`src/rtl/adder_tree_pipe.sv`:
```
// Pipelined NUM_IN-lane adder tree with valid tagging; stage 0 registers lanes, then LOG2N adder levels.
// Define ADDER_TREE_ACC_EN to add a saturating running accumulator after the tree.
module adder_tree_pipe #(
    parameter int WIDTH  = 12,
    parameter int NUM_IN = 8,
    parameter int LOG2N  = 3,
    parameter int SIGNED = 1,
    parameter int ACC_W  = 20,
    localparam int SUM_W = WIDTH + LOG2N,
`ifdef ADDER_TREE_ACC_EN
    localparam int OUT_W = ACC_W
`else
    localparam int OUT_W = SUM_W
`endif
) (
    input  logic                    clk,
    input  logic                    rst_n,
    input  logic                    i_in_valid,
    input  logic [NUM_IN*WIDTH-1:0] i_in_data,
    input  logic                    i_acc_clr,
    output logic                    o_out_valid,
    output logic [OUT_W-1:0]        o_out_sum
);

    localparam int NODES = 2 * NUM_IN - 1;

    generate
        if ((1 << LOG2N) != NUM_IN) begin : g_bad_log2n
            $error("adder_tree_pipe: LOG2N does not match NUM_IN");
        end
        if (ACC_W < SUM_W) begin : g_bad_acc_w
            $error("adder_tree_pipe: ACC_W must be at least WIDTH+LOG2N");
        end
    endgenerate

    logic [SUM_W-1:0] w_lane_ext [NUM_IN];

    genvar gi;
    generate
        for (gi = 0; gi < NUM_IN; gi++) begin : g_lane
            logic [WIDTH-1:0] w_lane;
            assign w_lane = i_in_data[gi*WIDTH +: WIDTH];
            assign w_lane_ext[gi] = (SIGNED != 0) ? {{LOG2N{w_lane[WIDTH-1]}}, w_lane}
                                                  : {{LOG2N{1'b0}}, w_lane};
        end
    endgenerate

    // Heap layout: node 0 is the root, children of n are 2n+1 / 2n+2, leaves occupy
    // NUM_IN-1 .. 2*NUM_IN-2, so every tree level is exactly one register deep.
    logic [SUM_W-1:0] r_node [NODES];
    logic [LOG2N:0]   r_valid;

    always_ff @(posedge clk or negedge rst_n) begin
        if (!rst_n) begin
            for (int n = 0; n < NODES; n++) begin
                r_node[n] <= '0;
            end
            r_valid <= '0;
        end else begin
            r_valid <= {r_valid[LOG2N-1:0], i_in_valid};
            for (int k = 0; k < NUM_IN; k++) begin
                r_node[NUM_IN-1+k] <= w_lane_ext[k];
            end
            for (int n = 0; n < NUM_IN - 1; n++) begin
                r_node[n] <= r_node[2*n+1] + r_node[2*n+2];
            end
        end
    end

    logic [SUM_W-1:0] w_tree_sum;
    logic             w_tree_valid;

    assign w_tree_sum   = r_node[0];
    assign w_tree_valid = r_valid[LOG2N];

`ifdef ADDER_TREE_ACC_EN
    logic [ACC_W:0]   w_tree_x;
    logic [ACC_W:0]   w_acc_x;
    logic [ACC_W:0]   w_add;
    logic [ACC_W-1:0] w_acc_next;
    logic [ACC_W-1:0] r_acc;
    logic             r_acc_valid;

    // One guard bit is enough: both addends already fit in ACC_W bits.
    assign w_tree_x = (SIGNED != 0) ? {{(ACC_W+1-SUM_W){w_tree_sum[SUM_W-1]}}, w_tree_sum}
                                    : {{(ACC_W+1-SUM_W){1'b0}}, w_tree_sum};
    assign w_acc_x  = (SIGNED != 0) ? {r_acc[ACC_W-1], r_acc} : {1'b0, r_acc};
    assign w_add    = w_acc_x + w_tree_x;

    always_comb begin
        w_acc_next = w_add[ACC_W-1:0];
        if (SIGNED != 0) begin
            if (w_add[ACC_W] != w_add[ACC_W-1]) begin
                w_acc_next = w_add[ACC_W] ? {1'b1, {(ACC_W-1){1'b0}}}
                                          : {1'b0, {(ACC_W-1){1'b1}}};
            end
        end else if (w_add[ACC_W]) begin
            w_acc_next = '1;
        end
    end

    always_ff @(posedge clk or negedge rst_n) begin
        if (!rst_n) begin
            r_acc       <= '0;
            r_acc_valid <= 1'b0;
        end else begin
            r_acc_valid <= w_tree_valid;
            if (w_tree_valid) begin
                r_acc <= i_acc_clr ? w_tree_x[ACC_W-1:0] : w_acc_next;
            end else if (i_acc_clr) begin
                r_acc <= '0;
            end
        end
    end

    assign o_out_valid = r_acc_valid;
    assign o_out_sum   = r_acc;
`else
    logic w_unused_acc_clr;

    assign w_unused_acc_clr = i_acc_clr;
    assign o_out_valid      = w_tree_valid;
    assign o_out_sum        = w_tree_sum;
`endif

endmodule

```
`config.mk`:
```
export PLATFORM = asap7
export DESIGN_NAME = adder_tree_pipe
export DESIGN_NICKNAME = d
export VERILOG_FILES = /design/src/rtl/adder_tree_pipe.sv
export SDC_FILE = /design/constraint.sdc
export NUM_CORES = 1
export LEC_CHECK = 0
export BUFFER_PORTS_ARGS = -buffer_cell BUFx2_ASAP7_75t_R
export CAP_MARGIN = 20
export CORE_MARGIN = 1
export CORE_UTILIZATION = 30
export CORNER = BC
export CTS_CLUSTER_SIZE = 8
export DETAILED_ROUTE_END_ITERATION = 6
export PLACE_DENSITY = 0.55
export SYNTH_ARGS = -nofsm -noshare
export SYNTH_HDL_FRONTEND = slang
export SYNTH_SLANG_ARGS = --single-unit
```
`constraint.sdc`:
```
# times in ps, capacitances in fF
create_clock -name clk -period 520 [get_ports clk]
set_input_delay 78 -clock clk [delete_from_list [all_inputs] [get_ports clk]]
set_output_delay 78 -clock clk [all_outputs]
set_load 1 [all_outputs]
```
[Word level (Yosys, flattened, before mapping)]
Cells that the tools add are included.
Word-level totals
  bits in registers: 205
  bits of input ports: 100
Cells by class
  add/subtract/negate cells: 7
Operators with widths (count)
  adder 12 x 12 -> 13 bit: 4
  adder 15 bit: 3

[Logic depth before layout (Yosys ltp)]
Gate-level depths: netlist (run 1).
  depth in word-level cells: 1
  depth in mapped cells: 10

[Least setup slack after synthesis (run 1)]
Ideal clock, no wire load.
  kind: reg-to-reg
  start: register r_node[135] (netlist bit)
  end: register r_node[192] (netlist bit)
  setup time: 14.9 ps
  arrival time: 235.5 ps
  required time: 505.1 ps
  setup slack: 269.6 ps
  stages on the path, launching flop included: 11
  buffers on the path: 0
  period minus slack after synthesis: 250.4 ps
  cells stage by stage: DFFASRHQNx1 > NOR2x1 > FAx1 > MAJx2 > MAJx2 > OA21x2 > OA21x2 > OR3x1 > NAND2x1 > FAx1 > INVx1
On the way
  word-level cells in the longest chain between the ends: 1
RTL lines
  start: declaration: RTL line 50  | logic [SUM_W-1:0] r_node [NODES];
  start signal: indexed assignment: RTL line 62  | r_node[NUM_IN-1+k] <= w_lane_ext[k];
  start signal: indexed assignment: RTL line 65  | r_node[n] <= r_node[2*n+1] + r_node[2*n+2];
  adder 15 bit: RTL line 65
Every way passes these cells.

[Final worst setup path (run 1)]
Ends and elaborated chain as after synthesis.

==> results of run 1 <==
[per-layer routing]
layer / GRT usage / routed length, um / vias up
M1: - / - / 2783
M2: 0.0980 / 800 / 3991
M3: 0.0956 / 1020 / 205
M4: 0.0156 / 98 / 94
M5: 0.0248 / 124 / 0
M6: 0 / 0 / 0
M7: 0 / 0 / -
[metrics by stage]
stage	instance area, um^2	power [mW]	cells	hold WS (ps)
floorplan	146	1.57	935	30.8
global placement	158	1.67	1192	31.3
detailed placement	158	1.67	1192	31.8
CTS	165	2.28	1224	9.00
global route	165	2.34	1224	9.72
finish	165	2.26	1224	13.5
[worst reg2reg max path, stage delays in order (launching register included)]
cell and delay (ps):
DFFASRHQNx1 53, NOR2x1 16, FAx1 20, MAJx2 25, MAJx2 21, OA21x2 19, OA21x2 21, OR3x1 23
NAND2x1 11, FAx1 30, INVx1 9
[sequential cells by signal, summed over array words and instances, names as in the netlist]
register	flops
r_valid	4
r_node	176
o_out_sum	15
[cell type report]
class	count	share of cell area
tap	156	0.0275
clock buffer	24	0.0399
tie	195	0.0515
multi-input combinational	463	0.359
timing repair buffer	117	0.0520
inverter	66	0.0174
sequential	195	0.447
clock inverter	8	0.00573
[where the power goes]
| part | leakage [nW] | internal (mW) | switching, mW |
|---|---|---|---|
| Combinational | 58.4 | 0.546 | 0.358 |
| Clock | 7.12 | 0.371 | 0.233 |
| Sequential | 23.2 | 0.648 | 0.103 |
| Total | 88.8 | 1.56 | 0.694 |
[kinds of logic after synthesis]
kind of cell	synth area share
DFF	0.538
xor gates and xnor gates	0.174
and+or+nand+nor	0.0900
AOI/OAI and AO/OA	0.0781
adders and majority gates	0.0909
buffers and inverters	0.0295
other	0.000318
[how the worst max path moves through the flow]
stage / slack [ps] / cells past startpoint / start / to
6_report: 254 / 10 / r_node[135]$_DFF_PN0_ / r_node[192]$_DFF_PN0_
5_1_grt: 244 / 10 / r_node[135]$_DFF_PN0_ / r_node[192]$_DFF_PN0_
4_1_cts: 251 / 10 / r_node[135]$_DFF_PN0_ / r_node[192]$_DFF_PN0_
3_5_place_dp: 258 / 10 / r_node[135]$_DFF_PN0_ / r_node[192]$_DFF_PN0_
3_3_place_gp: 259 / 10 / r_node[135]$_DFF_PN0_ / r_node[192]$_DFF_PN0_
2_1_floorplan: 270 / 10 / r_node[135]$_DFF_PN0_ / r_node[192]$_DFF_PN0_
[placed cells by master (no fill, tap or decap), types with 21 or more instances in the layout]
cell type,count
TIEHIx1,195
OA21x2,41
INVx1,66
MAJx2,75
AND2x2,21
XOR2x2,73
DFFASRHQNx1,195
BUFx2,114
XNOR2x2,67
NAND2x1,29
OR2x2,45
==> impl_metrics.ini, run 1 <==
[cts]
cts_buffer_depth = 2
postCtsSetupRepairBufs = 0
cts-resized-gates = 0
cts_root_buf = BUFx8
cts_sinks = 195
clock_latency_ps = 63
clk_pin_slew_ps = 12
cts_buffers = 17
holdBufCountCts = 0
htree_num_levels = 4
cts_tree = done

[critical_path]
crit_path_start_kind = flop
crit_slowest_cell = DFFASRHQNx1
rr_endpoint = r_node[192]$_DFF_PN0_
cp_max_fo = 4
cpLargestDelayFamily = adder cells
cp-end-kind = flop
r2r_setup_slack_ps = 254
critPathArrivalTime_ps = 309
cp_cell_sequence = NOR2x1 -> FAx1 -> MAJx2 -> MAJx2 -> OA21x2 -> OA21x2 -> OR3x1 -> NAND2x1 -> FAx1 -> INVx1
r2r-start = r_node[135]$_DFF_PN0_
worst-path-buf-inv = 1
required_ps = 563
crit_type = reg -> reg
cp_slowest_stage_delay_ps = 53
r2r_cells = 10

[synth]
synth-async-reset-ratio = 1.00
synth_top_cell_by_area = DFFASRHQNx1
synth_cell_types = 33
syn_area_um2 = 137
ys.flop_type = DFFASRHQNx1
syn_inst = 741
yosysSeqAreaShare = 0.538
yosysMostFrequentCell = DFFASRHQNx1
syn_avg_cell_area_um2 = 0.186
synthDominantCellAreaShare = 0.538
ys_ff_latch = 195
synth_area_leaders = DFFASRHQNx1, XOR2x2, XNOR2x2
yosysWarnings = 1
synthTopCellsByCount = DFFASRHQNx1, MAJx2, XOR2x2, XNOR2x2, INVx1

[drt]
vias = 7073
routed_wl_um = 2050
wl_per_cell_um = 1.67
remaining_drc_errors = 0
via_per_inst = 5.78
first_pass_iters = 4
drt_iter0_drc = 162
final_antenna_net_count = 0

[min_path]
holdPathStages = 1
min-delay-start = i_in_data[63]
min_to = r_node[33]$_DFF_PN0_
hold_class = in -> reg

[finish]
drive_above_1_share = 0.466
syn2layout_area_growth_pct = 20.4
nNetsFinal = 1168
antenna_cells = 0
utilization = 0.368
nFillCells = 2109
multi_input_comb_area_um2 = 59.5
area.sequential_um2 = 73.9

[power]
leakagePower_nw = 88.8
power.density_mw_per_mm2 = 13600
ir_drop_mv = 4.52

[floorplanning]
pin_count = 116
rows = 78
fp.coreArea_um2 = 449
die_y_um = 23.4
initial_core_util = 0.306
fp.dieW_um = 23.4
die_area_um2 = 548

[grt]
gr-usage-all-layers = 0.0475
grt_max_degree = 70
grt_overflow = 0
grt_pass1_vias = 7126
grt_pass1_wl_um = 3340

[sta]
drv_slew = 0
fmax_mhz = 3760
finalSetupTns_ps = 0
maxSlewHeadroom = 0.508
setup_ws_ps = 254
setup_viol = 0
worstMarginPinSlew_ps = 157
fin_skew_ps = 6.92
rsz0062_at_grt = false
period_needed_ps = 266
layout_worst_path_cycle_share = 0.512
hold_viol = 0

[placed_design]
portBuffers = 114
pre_cts_slack_ps = 258
hpwl_um = 1640
gp_congestion = 0.539

[job]
maxCapViolCount = 0

[outcome]
outcome = complete, no violations
Power figures use the tool's default switching activity.
==> inputs of run 2 (changes only) <==
--- a/config.mk
+++ b/config.mk
@@ -12,7 +12,7 @@
 export CORNER = BC
 export CTS_CLUSTER_SIZE = 8
 export DETAILED_ROUTE_END_ITERATION = 6
-export PLACE_DENSITY = 0.55
+export PLACE_DENSITY = 0.57
 export SYNTH_ARGS = -nofsm -noshare
 export SYNTH_HDL_FRONTEND = slang
 export SYNTH_SLANG_ARGS = --single-unit
==> constraint.sdc (replaced) <==
# times in ps, capacitances in fF
create_clock -name clk -period 220 [get_ports clk]
set_input_delay 33 -clock clk [delete_from_list [all_inputs] [get_ports clk]]
set_output_delay 33 -clock clk [all_outputs]
set_load 1 [all_outputs]
==> run 2 against run 1 <==
Compared with the run above: the run now ends with negative setup slack unresolved; clock-buffer cell count shrank 1; global-route usage up 0.70 points; hold slack lost 9.1 ps; combinational power rose to 2.7 times the previous value; largest cell class unchanged; die area unchanged; worst setup slack worse by 280 ps; via count is 27% higher.
==> impl_metrics.ini, run 2 (synthesis gave the netlist of run 1 again) <==
[critical_path]
critPathArrivalTime_ps = 288
cp_cell_sequence = NOR2x1 -> FAx1 -> MAJx2 -> MAJx2 -> OA21x2 -> OA21x2 -> OR3x1 -> NAND2x1 -> FAx1 -> INVx1
r2r_setup_slack_ps = -25
crit_slowest_cell = DFFASRHQNx1
crit_path_start_kind = flop
r2r-start = r_node[135]$_DFF_PN0_
cp-end-kind = flop
cp.depth = 10
worst-path-buf-inv = 1
crit_type = reg -> reg
cp_max_fo = 2
cp_slowest_stage_delay_ps = 44
rr_endpoint = r_node[192]$_DFF_PN0_
r2r_cells = 10
worstSetupStartpoint = r_node[135]$_DFF_PN0_
cpLargestDelayFamily = adder cells
required_ps = 263

[floorplanning]
pin_count = 116
rows = 78
fp.coreArea_um2 = 449
fp.dieW_um = 23.4
initial_core_util = 0.306
die_y_um = 23.4
die_area_um2 = 548

[grt]
grt_max_degree = 57
grt_pass1_wl_um = 3930
grt_overflow = 0
grt_pass1_vias = 8809
gr-usage-all-layers = 0.0545

[sta]
period_needed_ps = 245
setup_ws_ps = -24.9
fin_hold_ws_ps = 4.31
layout_worst_path_cycle_share = 1.11
fin_skew_ps = 5.42
worstMarginPinSlew_ps = 125
finalSetupTns_ps = -171
hold_viol = 0
rsz0062_at_grt = true
drv_slew = 0
setup_viol = 13
fmax_mhz = 4080
maxSlewHeadroom = 0.608

[power]
leakagePower_nw = 110
power.density_mw_per_mm2 = 28100
ir_drop_mv = 10.9
fin_total_pwr_mw = 5.59

[outcome]
outcome = complete, but fails checks
violations = negative setup slack

[drt]
wl_m2_um = 883
routed_wl_um = 2410
wl_m4_um = 99
remaining_drc_errors = 0
wl_per_cell_um = 1.45
drt_iter0_drc = 182
final_antenna_net_count = 0
via_per_inst = 5.42
dr_wl_m3_um = 1300
vias = 8991
first_pass_iters = 4

[finish]
top_register = r_node
utilization = 0.442
fin_cells = 1659
syn2layout_area_growth_pct = 44.4
nNetsFinal = 1605
fin_area_um2 = 198
final_cell_mix = BUFx2, DFFASRHQNx1, TIEHIx1, BUFx3, MAJx2
drive_above_1_share = 0.622
antenna_cells = 0
largest_register_ffs = 176
final_common_cell = BUFx2
nFillCells = 2109

[cts]
cts_sinks = 195
cts_tree = done
cts_buffer_depth = 2
clock_latency_ps = 61
cts_root_buf = BUFx8
clk_pin_slew_ps = 11
cts_buffers = 17
htree_num_levels = 4

[min_path]
hold_class = in -> async

[placed_design]
placedInstanceArea_um2 = 166
hpwl_um = 1710
gp_congestion = 0.544
place_inst = 1288
pre_cts_slack_ps = -20.4
portBuffers = 114

[job]
maxCapViolCount = 0
run 2: power by group:
| group | leakage [nW] | switching [mW] | internal [mW] |
|---|---|---|---|
| Clock | 6.70 | 0.532 | 0.834 |
| Sequential | 23.2 | 0.227 | 1.53 |
| Combinational | 80.4 | 0.925 | 1.54 |
| Total | 110 | 1.68 | 3.90 |
run 2: worst max path at each step:
stage / to / slack (ps)
after floorplan: r_node[192]$_DFF_PN0_ / -30
after global placement: r_node[192]$_DFF_PN0_ / -22
after detailed placement: r_node[192]$_DFF_PN0_ / -20
after CTS: r_node[192]$_DFF_PN0_ / -30
after global routing: r_node[192]$_DFF_PN0_ / -34
final: r_node[192]$_DFF_PN0_ / -25
run 2: cell type report:
class	count	area [um^2]	share of cell area
flip-flops and latches	195	73.9	0.372
multi-input cells	463	59.5	0.300
repair buffers	554	42.2	0.213
tie cells	195	8.53	0.0430
clock buffers	23	6.33	0.0319
well taps	156	4.55	0.0229
inverters	66	2.92	0.0147
clock inverters	7	0.569	0.00286
run 2: worst reg2reg max path, delay by kind of cell, from the launching register on:
kind,cells,stage delay [ps]
buffers and inverters,1,9
DFF,1,44
AOI/OAI and AO/OA,2,37
and+or+nand+nor,3,46
adders and majority gates,4,92
run 2: routing by layer:
| layer | global-route usage | share of wire | vias to the layer above |
|---|---|---|---|
| M7 | 0 | 0 | - |
| M6 | 0 | 0 | 0 |
| M5 | 0.0252 | 0.053 | 0 |
| M4 | 0.0149 | 0.041 | 98 |
| M3 | 0.117 | 0.54 | 248 |
| M2 | 0.110 | 0.37 | 4988 |
| M1 | - | - | 3657 |
run 2: timing repair:
item / CTS / global route
hold buffers: 266 / 58
hold endpoints to repair: 112 / 58
gates resized for setup: 0 / 1
setup buffers: 10 / 7
pin swaps: 26 / 18
cloned: 0 / 0
setup endpoints to repair: 18 / 22
==> inputs of run 3 (changes only) <==
--- a/config.mk
+++ b/config.mk
@@ -5,6 +5,7 @@
 export SDC_FILE = /design/constraint.sdc
 export NUM_CORES = 1
 export LEC_CHECK = 0
+export ABC_CLOCK_PERIOD_IN_PS = 220
 export BUFFER_PORTS_ARGS = -buffer_cell BUFx2_ASAP7_75t_R
 export CAP_MARGIN = 20
 export CORE_MARGIN = 1
@@ -13,6 +14,7 @@
 export CTS_CLUSTER_SIZE = 8
 export DETAILED_ROUTE_END_ITERATION = 6
 export PLACE_DENSITY = 0.57
+export RECOVER_POWER = 25
 export SYNTH_ARGS = -nofsm -noshare
 export SYNTH_HDL_FRONTEND = slang
 export SYNTH_SLANG_ARGS = --single-unit
==> run 3 against run 2 <==
Compared with the run above: critical path type unchanged; die area stayed put; critical path depth unchanged; first-iteration DRC count grew 0.55%; worst setup slack is essentially flat; highest routed layer unchanged; wire length barely moved; the flow still finishes with violations (negative setup slack); clock power about the same; hold slack got worse by 1.8 ps; via count stayed put; sequential cell count unchanged.
==> impl_metrics.ini, run 3 (synthesis gave the netlist of run 1 again) <==
[outcome]
outcome = complete, but fails checks
violations = negative setup slack

[drt]
wl_per_cell_um = 1.45
drt_iter0_drc = 183
via_per_inst = 5.42
remaining_drc_errors = 0
final_antenna_net_count = 0
routed_wl_um = 2410
first_pass_iters = 4
vias = 8991

[power]
p_int_mw = 3.90
clkPwrFrac = 0.244
p_switching_mw = 1.68
power.density_mw_per_mm2 = 28200
p_seq_frac = 0.315
fin_total_pwr_mw = 5.59
leakagePower_nw = 110
p_sw_frac = 0.301
ir_drop_mv = 10.9
power.share.combinational = 0.440

[critical_path]
required_ps = 263
cp_slowest_stage_delay_ps = 44
crit_slowest_cell = DFFASRHQNx1
cp-end-kind = flop
worst-path-buf-inv = 1
cpLargestDelayFamily = adder cells
critPathArrivalTime_ps = 288
cp_cell_sequence = NOR2x1 -> FAx1 -> MAJx2 -> MAJx2 -> OA21x2 -> OA21x2 -> OR3x1 -> NAND2x1 -> FAx1 -> INVx1
crit_type = reg -> reg
cp_max_fo = 2
crit_path_start_kind = flop

[cts]
cts_root_buf = BUFx8
clk_pin_slew_ps = 11
clock_latency_ps = 61
cts_buffers = 17
cts_sinks = 195
cts_buffer_depth = 2
cts_tree = done
htree_num_levels = 4

[floorplanning]
pin_count = 116
fp.coreArea_um2 = 449
die_y_um = 23.4
initial_core_util = 0.306
die_area_um2 = 548
fp.dieW_um = 23.4
rows = 78

[placed_design]
portBuffers = 114
gp_congestion = 0.544
hpwl_um = 1710
pre_cts_slack_ps = -20.4

[sta]
period_needed_ps = 245
setup_ws_ps = -24.9
hold_viol = 0
worstMarginPinSlew_ps = 199
setup_viol = 13
layout_worst_path_cycle_share = 1.11
drv_slew = 0
rsz0062_at_grt = true
maxSlewHeadroom = 0.378
fmax_mhz = 4080
fin_skew_ps = 5.34
fin_hold_ws_ps = 2.52

[finish]
syn2layout_area_growth_pct = 44.3
top_register = r_node
nFillCells = 2111
drive_above_1_share = 0.622
final_common_cell = BUFx2
area.sequential_um2 = 73.9
multi_input_comb_area_um2 = 59.5
final_cell_mix = BUFx2, DFFASRHQNx1, TIEHIx1, BUFx3, MAJx2
nNetsFinal = 1605
antenna_cells = 0
largest_register_ffs = 176

[grt]
use_m2 = 0.110
grt_overflow = 0
gr-usage-all-layers = 0.0545
grt_pass1_vias = 8809
grtUsagem4 = 0.0149
grt_max_degree = 57
busiest_layer = M3
grtUsagem3 = 0.117
grt_pass1_wl_um = 3930

[min_path]
hold_class = in -> async

[job]
maxCapViolCount = 0
run 3: power by group through the flow:
stage | registers, mW | clock network, mW | logic [mW]
after detailed placement | 1.79 | 0 | 2.31
after CTS | 1.77 | 1.40 | 2.43
after global placement | 1.79 | 0 | 2.30
after floorplan | 1.77 | 0 | 1.93
after global routing | 1.78 | 1.44 | 2.57
final | 1.76 | 1.37 | 2.46
run 3: area by class of cell:
cell class              instances  area share
inverters                      66      0.0147
well taps                     156      0.0229
repair buffers                554       0.212
tie cells                     195      0.0430
clock inverters                 7     0.00287
multi-input cells             463       0.300
clock buffers                  23      0.0319
flip-flops and latches        195       0.373
run 3: worst reg2reg max path, stage by stage (launching register included):
cell and delay [ps]:
DFFASRHQNx1 44, NOR2x1 13, FAx1 18, MAJx2 24
MAJx2 21, OA21x2 18, OA21x2 18, OR3x1 22
NAND2x1 11, FAx1 29, INVx1 9
run 3: per-layer routing:
layer  vias up  share of wire  wire length (um)
M7           -              0                 0
M2        4988           0.37               882
M1        3657              -                 -
M6           0              0                 0
M5           0          0.053               128
M3         248           0.54              1300
M4          98          0.041                99
run 3: path summary, 6_finish.rpt:
kind | end | start | cells past startpoint | slack [ps]
max in group asynchronous | r_valid[3]$_DFF_PN0_ | rst_n | 3 | 129
max | r_node[192]$_DFF_PN0_ | r_node[135]$_DFF_PN0_ | 10 | -25
min reg2reg | r_valid[3]$_DFF_PN0_ | r_valid[2]$_DFF_PN0_ | 1 | 30
min | r_node[56]$_DFF_PN0_ | rst_n | 3 | 3
max reg2reg | r_node[192]$_DFF_PN0_ | r_node[135]$_DFF_PN0_ | 10 | -25
min in group clk | r_node[53]$_DFF_PN0_ | i_in_data[56] | 4 | 7
run 3: through the flow:
step,cells,util,area [um^2],TNS (ps)
after floorplan,935,-,146,-96.7
after global placement,1288,0.371,166,-124
after detailed placement,1288,0.371,166,-134
after CTS,1594,0.431,194,-247
after global routing,1659,0.442,198,-317
final,1659,0.442,198,-171
run 3: what timing repair did:
item / 4_1_cts / 5_1_grt
endpoints found under the setup margin: 18 / 22
resized for setup: 0 / 1
setup buffers: 10 / 7
pin swaps: 26 / 18
hold buffers: 266 / 58
endpoints found under the hold margin: 112 / 58
